[src/rtl/cpu_pkg.sv]
// Shared definitions for the accumulator CPU and its program sequencer.
package cpu_pkg;

   localparam int unsigned DATA_W = 8;
   localparam int unsigned OP_W   = 3;
   localparam int unsigned ADDR_W = 5;
   localparam int unsigned LEN_W  = ADDR_W + 1;

   // CPU opcodes, carried in instr[7:5]
   typedef enum logic [OP_W-1:0] {
      OP_HLT = 3'b000,
      OP_SKZ = 3'b001,
      OP_ADD = 3'b010,
      OP_AND = 3'b011,
      OP_XOR = 3'b100,
      OP_LDA = 3'b101,
      OP_STO = 3'b110,
      OP_JMP = 3'b111
   } opcode_e;

   // Sequencer control states
   typedef enum logic [1:0] {
      ST_IDLE = 2'd0,
      ST_LOAD = 2'd1,
      ST_RUN  = 2'd2,
      ST_DONE = 2'd3
   } seq_state_e;

   // Termination cause reported in DONE
   typedef enum logic [1:0] {
      STAT_NONE    = 2'b00,
      STAT_HALTED  = 2'b01,
      STAT_TIMEOUT = 2'b10,
      STAT_ABORTED = 2'b11
   } seq_status_e;

   // Instruction byte layout
   typedef struct packed {
      opcode_e           opcode;
      logic [ADDR_W-1:0] addr;
   } instr_t;

   // True when the instruction byte decodes to HLT
   function automatic logic is_halt(input logic [DATA_W-1:0] instr);
      instr_t ins;
      ins = instr_t'(instr);
      return ins.opcode == OP_HLT;
   endfunction

endpackage

[src/rtl/seq_instr_store.sv]
// Instruction store: synchronous write, combinational read, cleared by reset.
module seq_instr_store
   import cpu_pkg::*;
#(
   parameter int unsigned DEPTH = 32
) (
   input  logic              clock,
   input  logic              reset,
   input  logic              wr_en,
   input  logic [ADDR_W-1:0] wr_addr,
   input  logic [DATA_W-1:0] wr_data,
   input  logic [ADDR_W-1:0] rd_addr,
   output logic [DATA_W-1:0] rd_data
);

   logic [DATA_W-1:0] mem [DEPTH];

   // Storage array with asynchronous clear
   always_ff @(posedge clock or posedge reset) begin
      if (reset) begin
         for (int i = 0; i < int'(DEPTH); i++) begin
            mem[i] <= '0;
         end
      end else if (wr_en) begin
         mem[wr_addr] <= wr_data;
      end
   end

   assign rd_data = mem[rd_addr];

endmodule

[src/rtl/cpu_program_sequencer.sv]
// Program loader and run controller for the 8-bit accumulator CPU.
module cpu_program_sequencer
   import cpu_pkg::*;
#(
   parameter int unsigned DEPTH      = 32,
   parameter int unsigned MAX_CYCLES = 1024,
   parameter int unsigned CNT_W      = 16
) (
   input  logic              clock,
   input  logic              reset,
   input  logic              load_req,
   input  logic              host_valid,
   input  logic [DATA_W-1:0] host_data,
   input  logic              host_last,
   output logic              host_ready,
   input  logic              start,
   input  logic              abort,
   input  logic [ADDR_W-1:0] cpu_pc,
   input  logic [DATA_W-1:0] cpu_instr,
   output logic              cpu_load,
   output logic [DATA_W-1:0] cpu_data,
   output logic              busy,
   output logic              done,
   output logic [1:0]        status,
   output logic              overflow,
   output logic [LEN_W-1:0]  prog_len,
   output logic [ADDR_W-1:0] halt_pc,
   output logic [CNT_W-1:0]  cycle_count
);

   seq_state_e        state_q, state_d;
   logic [LEN_W-1:0]  prog_len_d;
   logic              overflow_d;
   logic [1:0]        status_d;
   logic [ADDR_W-1:0] halt_pc_d;
   logic [CNT_W-1:0]  cycle_count_d;
   logic              wr_en;
   logic [ADDR_W-1:0] rd_addr;
   logic [DATA_W-1:0] rd_data;
   logic              cpu_halted;

   // Only the opcode field of the CPU instruction register matters here
   logic unused_instr_bits;
   assign unused_instr_bits = ^cpu_instr[ADDR_W-1:0];
   assign cpu_halted        = is_halt(cpu_instr);

   // The write pointer is the running byte count, so prog_len addresses the store
   seq_instr_store #(.DEPTH(DEPTH)) u_store (
      .clock   (clock),
      .reset   (reset),
      .wr_en   (wr_en),
      .wr_addr (prog_len[ADDR_W-1:0]),
      .wr_data (host_data),
      .rd_addr (rd_addr),
      .rd_data (rd_data)
   );

   // State and status registers; handshake/status flags registered from next state
   always_ff @(posedge clock or posedge reset) begin
      if (reset) begin
         state_q     <= ST_IDLE;
         prog_len    <= '0;
         overflow    <= 1'b0;
         status      <= STAT_NONE;
         halt_pc     <= '0;
         cycle_count <= '0;
         host_ready  <= 1'b0;
         cpu_load    <= 1'b1;
         busy        <= 1'b0;
         done        <= 1'b0;
      end else begin
         state_q     <= state_d;
         prog_len    <= prog_len_d;
         overflow    <= overflow_d;
         status      <= status_d;
         halt_pc     <= halt_pc_d;
         cycle_count <= cycle_count_d;
         host_ready  <= (state_d == ST_LOAD);
         cpu_load    <= (state_d != ST_RUN);
         busy        <= (state_d == ST_LOAD) || (state_d == ST_RUN);
         done        <= (state_d == ST_DONE);
      end
   end

   // Next-state, store write and counter update
   always_comb begin
      state_d       = state_q;
      prog_len_d    = prog_len;
      overflow_d    = overflow;
      status_d      = status;
      halt_pc_d     = halt_pc;
      cycle_count_d = cycle_count;
      wr_en         = 1'b0;

      case (state_q)
         ST_IDLE, ST_DONE: begin
            if (load_req) begin
               state_d    = ST_LOAD;
               prog_len_d = '0;
               overflow_d = 1'b0;
            end else if (start && (prog_len != '0)) begin
               state_d       = ST_RUN;
               cycle_count_d = '0;
               status_d      = STAT_NONE;
            end
         end

         ST_LOAD: begin
            if (host_valid) begin
               if (prog_len < LEN_W'(DEPTH)) begin
                  wr_en      = 1'b1;
                  prog_len_d = prog_len + LEN_W'(1);
               end else begin
                  overflow_d = 1'b1;
               end
               if (host_last) begin
                  state_d = ST_IDLE;
               end
            end
         end

         ST_RUN: begin
            if (!(&cycle_count)) begin
               cycle_count_d = cycle_count + CNT_W'(1);
            end
            // First RUN cycle skips the halt test: the CPU IR still holds the prefetch
            if (abort) begin
               state_d   = ST_DONE;
               status_d  = STAT_ABORTED;
               halt_pc_d = cpu_pc;
            end else if ((cycle_count != '0) && cpu_halted) begin
               state_d   = ST_DONE;
               status_d  = STAT_HALTED;
               halt_pc_d = cpu_pc;
            end else if (cycle_count == CNT_W'(MAX_CYCLES - 1)) begin
               state_d   = ST_DONE;
               status_d  = STAT_TIMEOUT;
               halt_pc_d = cpu_pc;
            end
         end

         default: state_d = ST_IDLE;
      endcase
   end

   // CPU fetch path: PC-indexed in RUN with HLT past the program, else prefetch entry 0
   always_comb begin
      rd_addr  = '0;
      cpu_data = rd_data;
      if (state_q == ST_RUN) begin
         rd_addr = cpu_pc;
         if (LEN_W'(cpu_pc) >= prog_len) begin
            cpu_data = '0;
         end
      end
   end

endmodule

[config.mk]
export PLATFORM = ihp-sg13g2
export DESIGN_NAME = cpu_program_sequencer
export DESIGN_NICKNAME = d
export VERILOG_FILES = /design/src/rtl/cpu_pkg.sv /design/src/rtl/seq_instr_store.sv /design/src/rtl/cpu_program_sequencer.sv
export SDC_FILE = /design/constraint.sdc
export NUM_CORES = 1
export LEC_CHECK = 0
export ABC_AREA = 1
export BUFFER_PORTS_ARGS = -buffer_cell sg13g2_buf_2
export CAP_MARGIN = 20
export CORE_MARGIN = 17
export CORE_UTILIZATION = 37
export CTS_CLUSTER_DIAMETER = 150
export DETAILED_ROUTE_END_ITERATION = 16
export GPL_ROUTABILITY_DRIVEN = 0
export PLACE_DENSITY = 0.58
export SKIP_CTS_REPAIR_TIMING = 1
export SLEW_MARGIN = 10
export SYNTH_ARGS = -nofsm -noshare
export SYNTH_HDL_FRONTEND = slang
export SYNTH_SLANG_ARGS = --single-unit
[constraint.sdc]
create_clock -name clock -period 9.75 [get_ports clock]
set_input_delay 2.4375 -clock clock [delete_from_list [all_inputs] [get_ports clock]]
set_output_delay 2.4375 -clock clock [all_outputs]
set_load 0.01 [all_outputs]
==> results of run 1 <==
metrics by stage:
step	hold WS (ps)	utilization	total power [mW]	setup WS [ps]	instance area, um^2
CTS	287.1	0.4220	3.679	2603	29060
floorplan	265.7	-	2.444	2179	25920
global placement	275.9	0.3924	2.649	2661	27020
detailed placement	278.6	0.3924	2.663	2610	27020
finish	284.1	0.4220	3.674	2602	29060
global route	295.0	0.4220	3.812	2368	29060
how the worst min path moves through the flow:
stage / from / endpoint / slack (ps) / cells after the start
floorplan: u_store.mem[104]$_DFFE_PP0P_ / u_store.mem[104]$_DFFE_PP0P_ / 270 / 2
global placement: u_store.mem[210]$_DFFE_PP0P_ / u_store.mem[210]$_DFFE_PP0P_ / 280 / 2
detailed placement: u_store.mem[210]$_DFFE_PP0P_ / u_store.mem[210]$_DFFE_PP0P_ / 280 / 2
CTS: u_store.mem[210]$_DFFE_PP0P_ / u_store.mem[210]$_DFFE_PP0P_ / 290 / 2
global route: u_store.mem[210]$_DFFE_PP0P_ / u_store.mem[210]$_DFFE_PP0P_ / 300 / 2
finish: u_store.mem[16]$_DFFE_PP0P_ / u_store.mem[16]$_DFFE_PP0P_ / 280 / 2
power breakdown:
part | switching, mW | internal, mW
registers | 0.0861 | 1.95
clock network | 0.359 | 0.662
logic | 0.386 | 0.224
registers in the layout, indices dropped and copies added, names as in the netlist:
signal and flops:
done 1, cycle_count 16, state_q 2, u_store.mem 256, halt_pc 5, cpu_load 1
prog_len 6, host_ready 1, status 2, overflow 1, busy 1
worst register-to-register path: stages, from the launching register on:
cell and delay, ps:
dfrbpq_1 180, inv_1 40, nor2_1 230, nand3_1 290
nor2_1 420, buf_1 220, buf_1 200, nand3_1 190
buf_1 200, buf_1 160, o21ai_1 110
Yosys cell counts, drive strengths merged (6+ instances only):
library cell	instances	area, um^2
a21oi	139	1261
nand2b	53	480.8
nand2	364	2649
inv	135	736.6
buf	151	1161
nor3	46	439.1
dfrbpq	292	14300
and2	7	63.50
a22oi	16	173.6
o21ai	367	3329
nor2b	6	54.43
nand3	90	816.5
nand4	7	76.20
nor2	32	232.2
cell families after synthesis:
group | count (synthesis)
and+or+nand+nor | 609
muxes | 4
buffers and inverters | 286
AOI/OAI and AO/OA | 524
DFF | 292
metal layers:
layer   up-vias  GRT usage  wire [um]
Metal4        0  0.0002385        905
Metal2     5809     0.1756      27020
Metal1     6281          -          -
Metal3      144     0.1480      28020
Metal5        -          0          0
final cells by class:
type	instances	area [um^2]
inverter	135	736.6
clock inverter	1	10.89
sequential	292	14300
timing repair buffer	295	2257
fill	4282	39800
multi-input combinational	1137	9722
clock buffer	49	2027
==> reports/metrics.yaml, run 1 <==
detailed_routing:
  antenna_left: 0
  viasPerCell: 6.409
  drc: 0
  wirelength_mm: 55.95
  post_drt_wl_per_cell_um: 29.31
  drtPass1Iterations: 4
  drt_iter0_markers: 648
  dr_total_vias: 12234
synth:
  synth_compound_area_frac: 0.1849
  syn_area_per_cell_um2: 15.12
  syn-instance-count: 1715
  ys.flop_type: "dfrbpq_1"
  synth_cell_types: 24
  synth_simple_gate_area_frac: 0.1873
  muxShareOfSynthArea: 0.002800
  syn_nets: 1743
  synth_xor_area_frac: 0
  yosysSeqAreaShare: 0.5518
  synth-seq-cells: 292
  yosys_warnings: 1
  synth_comb_area_leader: "simple AND/OR/NAND/NOR gates"
  syn-cell-area_mm2: 0.02592
run_status:
  status: "finished clean"
worst_setup_path:
  timing.rr.end: "u_store.mem[92]$_DFFE_PP0P_"
  crit_chain: "buf_2 > nand2_1 > inv_1 > buf_1 > buf_1 > buf_1 > buf_1 > a21oi_1 > o21ai_1 > nand3_1 > and2_1 > a21oi_1 > a21oi_1 > buf_2"
  path_class: "in2out"
  path_buf_inv: 7
  cpLargestDelayFamily: "buffers and inverters"
  end_kind: "primary output"
  cp_slowest_cell: "inv_1"
  crit_top_cell: "buf_1"
  critical_path.endpoint: "cpu_data[5]"
  ff2ff_setup_slack_ps: 7360
  r2r-start: "state_q[0]$_DFF_PP0_"
  worstSetupPathDepth: 14
  required_ps: 7310
  startpoint: "cpu_pc[2]"
  reg2reg_depth: 10
  slowest_delay_ps: 300
  startpoint_type: "input port"
  arrival_ps: 4710
  critPathMaxFanout: 8
pwr:
  p_per_area_mw_per_mm2: 126.5
  ir_drop_uv: 2176
  leakage_nw: 2615
floorplan:
  rows: 69
  tap_cells: 0
  die_w_um: 298.7
  start_util: 0.3765
  dieArea_mm2: 0.08922
  fp.dieH_um: 298.7
  coreArea_mm2: 0.06886
  num_io_pins: 70
timing:
  fmax_ghz: 0.1399
  hold_violations: 0
  slew_headroom: 0.7213
  final_max_slew_viol_count: 0
  drv_fanout: 0
  setup_tns_ps: 0
  rsz0062_at_grt: "no"
  period_minus_slack_ps: 7148
  fin_skew_ps: 9.733
  report.final.setup_viol: 0
  tightestPinTransition_ps: 698.8
  period_share: 0.7331
cells_and_area:
  layout.cells.most_common: "o21ai_1"
  final_cells: 1909
  synthToLayoutAreaGrowth_pct: 12.09
  final_cell_mix: "o21ai_1, nand2_1, dfrbpq_1"
  drive_above_1_share: 0.06286
  diodes: 0
  nets: 1935
global_routing:
  grt_overflow: 0
  antenna_found_initial: 0
  grt_pass1_wl_mm: 85.62
  grt_pass1_vias: 12675
  grtUsageTotal: 0.08047
  grt_start_max_net_pins: 9
placement:
  dp_cells: 1859
  dpl.hpwl_mm: 42.26
  portBuffers: 64
clock_tree:
  root_buffer: "buf_8"
  numCtsBuffers: 46
  clk_latency_ps: 310
  htree_levels: 3
  cts.path.max_buffers: 3
  cts_tree: "built"
  clkTransAtPathRegs_ps: 30
  numClockSinks: 292
flow_run:
  max-cap-violations: 0
hold_path:
  hold_class: "reg2reg"
No activity file was read; power rests on OpenSTA's default activity.
==> run 2, diff against run 1 <==
- PLACE_DENSITY: 0.58 -> 0.6
- clock period: 9.75 -> 6.21 ns (I/O delays scaled with it)
==> run 2 against run 1 <==
- routed wire length fell by 3.2%
- sequential cell count did not move
- clock power rose by 57%
- global-route usage fell by 0.14 points
- critical path type unchanged
- largest cell class unchanged
==> reports/metrics.yaml, run 2 (synthesized netlist as in run 1, its figures left out) <==
timing:
  report.final.setup_viol: 0
  tightestPinTransition_ps: 605.5
  hold_ws_ps: 284.8
  setup_tns_ps: 0
  slew_headroom: 0.7585
  period_minus_slack_ps: 5026
  drv_fanout: 0
  hold_violations: 0
  period_share: 0.8094
  final_max_slew_viol_count: 0
  rsz0062_at_grt: "no"
  fin_skew_ps: 7.294
  setup_slack_ps: 1184
  fmax_ghz: 0.1989
placement:
  portBuffers: 64
  dp_cells: 1858
  pre_cts_ws_ps: 1153
  place_area_mm2: 0.02701
  dpl.hpwl_mm: 40.95
detailed_routing:
  wl_metal2_mm: 26.57
  wirelength_mm: 54.17
  metal3WireLength_mm: 26.63
  post_drt_wl_per_cell_um: 28.39
  wl_metal4_um: 967
  dr_total_vias: 12181
  drt_iter0_markers: 557
  antenna_left: 0
  drtPass1Iterations: 5
  drc: 0
  viasPerCell: 6.384
cells_and_area:
  synthToLayoutAreaGrowth_pct: 12.07
  reg_top3: "u_store.mem x256, cycle_count x16, prog_len x6"
  drive_above_1_share: 0.06342
  nets: 1934
  finalInstanceArea_mm2: 0.02905
  layout.cells.most_common: "o21ai_1"
  top_register: "u_store.mem"
  final_cells: 1908
  diodes: 0
  largest_reg_flops: 256
  fillers: 4294
  final_cell_mix: "o21ai_1, nand2_1, dfrbpq_1"
  final_util: 0.4219
pwr:
  leakage_nw: 2617
  power.switching_mw: 1.289
  power_frac_comb: 0.164
  ir_drop_uv: 3471
  finalPower_mw: 5.754
  pwr-share-clk: 0.278
  p_seq_frac: 0.558
  p_per_area_mw_per_mm2: 198.0
  intPower_mw: 4.462
  switching_share: 0.2240
clock_tree:
  numCtsBuffers: 46
  htree_levels: 3
  cts.path.max_buffers: 3
  root_buffer: "buf_8"
  clk_latency_ps: 310
  cts_tree: "built"
  numClockSinks: 292
  clkTransAtPathRegs_ps: 20
global_routing:
  grtUsageTotal: 0.07904
  grt_pass1_vias: 12496
  antenna_found_initial: 0
  grt_overflow: 0
  grt_start_max_net_pins: 9
  grt_pass1_wl_mm: 84.48
worst_setup_path:
  startpoint_type: "input port"
  end_kind: "primary output"
  required_ps: 4660
  crit_chain: "buf_2 > nand2_1 > buf_1 > buf_1 > buf_1 > buf_1 > buf_1 > o21ai_1 > o21ai_1 > nand3_1 > nand3_1 > nand2_1 > a21oi_1 > buf_2"
  cp_slowest_cell: "buf_1"
  arrival_ps: 3470
  crit_top_cell: "buf_1"
  slowest_delay_ps: 220
  path_class: "in2out"
  critPathMaxFanout: 8
floorplan:
  coreArea_mm2: 0.06886
  num_io_pins: 70
  fp.dieH_um: 298.7
  start_util: 0.3765
  die_w_um: 298.7
  tap_cells: 0
  dieArea_mm2: 0.08922
  rows: 69
hold_path:
  hold_class: "reg2reg"
flow_run:
  max-cap-violations: 0
run_status:
  status: "finished clean"
-- run 2: cell type report --
cell class,count,area [um^2],share of cell area
clock buffers,49,2027,0.06976
clock inverters,1,10.89,0.0003747
inverters,135,738.5,0.02542
multi-input cells,1137,9722,0.3346
flip-flops and latches,292,14300,0.4924
repair buffers,294,2250,0.07744
-- run 2: power groups by stage --
stage                     Combinational (mW)  Clock [mW]  Sequential (mW)
after floorplan                        0.595           0             3.22
after global placement                 0.932           0             3.22
after detailed placement               0.946           0             3.23
after CTS                              0.950        1.61             3.21
after global routing                    1.07        1.68             3.23
final                                  0.946        1.60             3.21
-- run 2: final timing paths --
check                                 startpoint                           end  slack (ps)  cells past startpoint
min reg2reg                status[1]$_DFFE_PP0P_         status[1]$_DFFE_PP0P_         280                      2
max reg2reg                 state_q[0]$_DFF_PP0_   u_store.mem[98]$_DFFE_PP0P_        3920                      9
min in group asynchronous                  reset  u_store.mem[120]$_DFFE_PP0P_        1550                      2
min                        status[1]$_DFFE_PP0P_         status[1]$_DFFE_PP0P_         280                      2
max in group asynchronous                  reset  u_store.mem[154]$_DFFE_PP0P_        3450                      7
max                                    cpu_pc[2]                   cpu_data[6]        1180                     14
-- run 2: critical path: cells and delay by family --
family                 cells  cell delay [ps]
AND/OR/NAND/NOR            4              310
AO/OA/AOI/OAI              3              380
buffers and inverters      7             1230
-- run 2: layer usage --
| layer | track usage | part of all wire |
|---|---|---|
| Metal5 | 0 | 0 |
| Metal4 | 0 | 0.018 |
| Metal3 | 0.1409 | 0.49 |
| Metal2 | 0.1783 | 0.49 |
==> run 3, diff against run 2 <==
- clock period: 6.21 -> 4.6 ns (I/O delays scaled with it)
==> run 3 against run 2 <==
- design area grew 0.19%
- via count rose by 1.7%
- clock power rose by 35%
- cell count rose by 0.26%
- global-route usage barely moved
- non-clock buffer count is 5 higher
- sequential power is 35% higher
- largest power group unchanged
- combinational power rose by 36%
- clock skew is essentially flat
==> reports/metrics.yaml, run 3 (synthesized netlist as in run 1, its figures left out) <==
run_status:
  status: "finished clean"
detailed_routing:
  drtPass1Iterations: 5
  drc: 0
  post_drt_wl_per_cell_um: 28.59
  wirelength_mm: 54.69
  antenna_left: 0
  drt_iter0_markers: 666
  dr_total_vias: 12384
  viasPerCell: 6.474
global_routing:
  antenna_found_initial: 0
  grt_pass1_vias: 12382
  grtUsageTotal: 0.07903
  grt_overflow: 0
  grt_start_max_net_pins: 9
  grt_pass1_wl_mm: 83.69
clock_tree:
  cts_tree: "built"
  numCtsBuffers: 46
  root_buffer: "buf_8"
  numClockSinks: 292
  htree_levels: 3
  cts.path.max_buffers: 3
  clkTransAtPathRegs_ps: 30
  clk_latency_ps: 310
cells_and_area:
  finalInstanceArea_mm2: 0.02911
  final_cell_mix: "o21ai_1, nand2_1, dfrbpq_1"
  nets: 1939
  layout.cells.most_common: "o21ai_1"
  top_register: "u_store.mem"
  reg_top3: "u_store.mem x256, cycle_count x16, prog_len x6"
  largest_reg_flops: 256
  regArea_mm2: 0.01430
  diodes: 0
  final_cells: 1913
  fillers: 4235
  drive_above_1_share: 0.06691
  synthToLayoutAreaGrowth_pct: 12.28
  multi_input_area_mm2: 0.009722
placement:
  dpl.hpwl_mm: 41.57
  pre_cts_ws_ps: 373.7
  place_area_mm2: 0.02707
  dp_cells: 1863
  portBuffers: 64
worst_setup_path:
  arrival_ps: 3090
  startpoint_type: "input port"
  path_class: "in2out"
  end_kind: "primary output"
  critPathMaxFanout: 8
  required_ps: 3450
floorplan:
  num_io_pins: 70
  fp.dieH_um: 298.7
  start_util: 0.3765
  coreArea_mm2: 0.06886
  tap_cells: 0
  die_w_um: 298.7
  rows: 69
  dieArea_mm2: 0.08922
timing:
  drv_fanout: 0
  setup_tns_ps: 0
  fin_skew_ps: 7.734
  slew_headroom: 0.7576
  report.final.setup_viol: 0
  period_minus_slack_ps: 4239
  tightestPinTransition_ps: 607.9
  setup_slack_ps: 361.0
  hold_ws_ps: 286.1
  hold_violations: 0
  rsz0062_at_grt: "no"
  period_share: 0.9215
  final_max_slew_viol_count: 0
  fmax_ghz: 0.2359
pwr:
  pwr-share-clk: 0.278
  p_seq_frac: 0.557
  switching_share: 0.2245
  p_per_area_mw_per_mm2: 267.1
  power_frac_comb: 0.166
  leakage_nw: 2624
  power.switching_mw: 1.746
  intPower_mw: 6.026
  ir_drop_uv: 3638
flow_run:
  max-cap-violations: 0
hold_path:
  hold_class: "reg2reg"
## run 3: cell count changes in the layout (fill, tap and decap cells not counted)
| cell | change |
|---|---|
| buf_4 | +1 |
| buf_2 | +6 |
| buf_1 | -2 |
## run 3: worst max-delay path, cell delays in order
cell and delay (ps):
buf_2 150, nand2_1 180, buf_1 300, buf_1 220, buf_1 200, a21oi_1 100
o21ai_1 70, nand3_1 140, nand3_1 80, nand2b_1 120, o21ai_1 180, a21oi_1 70
buf_2 110
## run 3: final cells by class
cell class / count / share of cell area
Timing Repair Buffer: 299 / 0.07917
Sequential cell: 292 / 0.4915
Inverter: 135 / 0.02537
Clock buffer: 49 / 0.06963
Multi-Input combinational cell: 1137 / 0.3340
Clock inverter: 1 / 0.0003740
## run 3: final timing paths
path,slack (ps),end,depth (start not counted),start
max,360,cpu_data[0],13,cpu_pc[2]
min,290,u_store.mem[21]$_DFFE_PP0P_,2,u_store.mem[21]$_DFFE_PP0P_
max reg2reg,2160,u_store.mem[96]$_DFFE_PP0P_,10,state_q[0]$_DFF_PP0_
min reg2reg,290,u_store.mem[21]$_DFFE_PP0P_,2,u_store.mem[21]$_DFFE_PP0P_
max in group asynchronous,2430,u_store.mem[35]$_DFFE_PP0P_,7,reset
min in group asynchronous,1240,u_store.mem[124]$_DFFE_PP0P_,3,reset
## run 3: per-stage QoR
| stage | util | total power [mW] |
|---|---|---|
| after global routing | 0.4227 | 8.065 |
| final | 0.4227 | 7.774 |
| after global placement | 0.3931 | 5.607 |
| after CTS | 0.4227 | 7.785 |
| after floorplan | - | 5.149 |
| after detailed placement | 0.3931 | 5.634 |
## run 3: power groups by stage
stage / Clock, mW / Sequential (mW) / Combinational, mW
floorplan: 0 / 4.35 / 0.804
global placement: 0 / 4.35 / 1.26
detailed placement: 0 / 4.35 / 1.28
CTS: 2.17 / 4.33 / 1.29
global route: 2.26 / 4.36 / 1.44
finish: 2.16 / 4.33 / 1.29
## run 3: routing by layer
layer | global-route usage | part of all wire | wire [um]
Metal2 | 0.1811 | 0.48 | 26400
Metal4 | 0.0007633 | 0.030 | 1651
Metal5 | 0 | 0.000055 | 3
Metal3 | 0.1381 | 0.49 | 26630
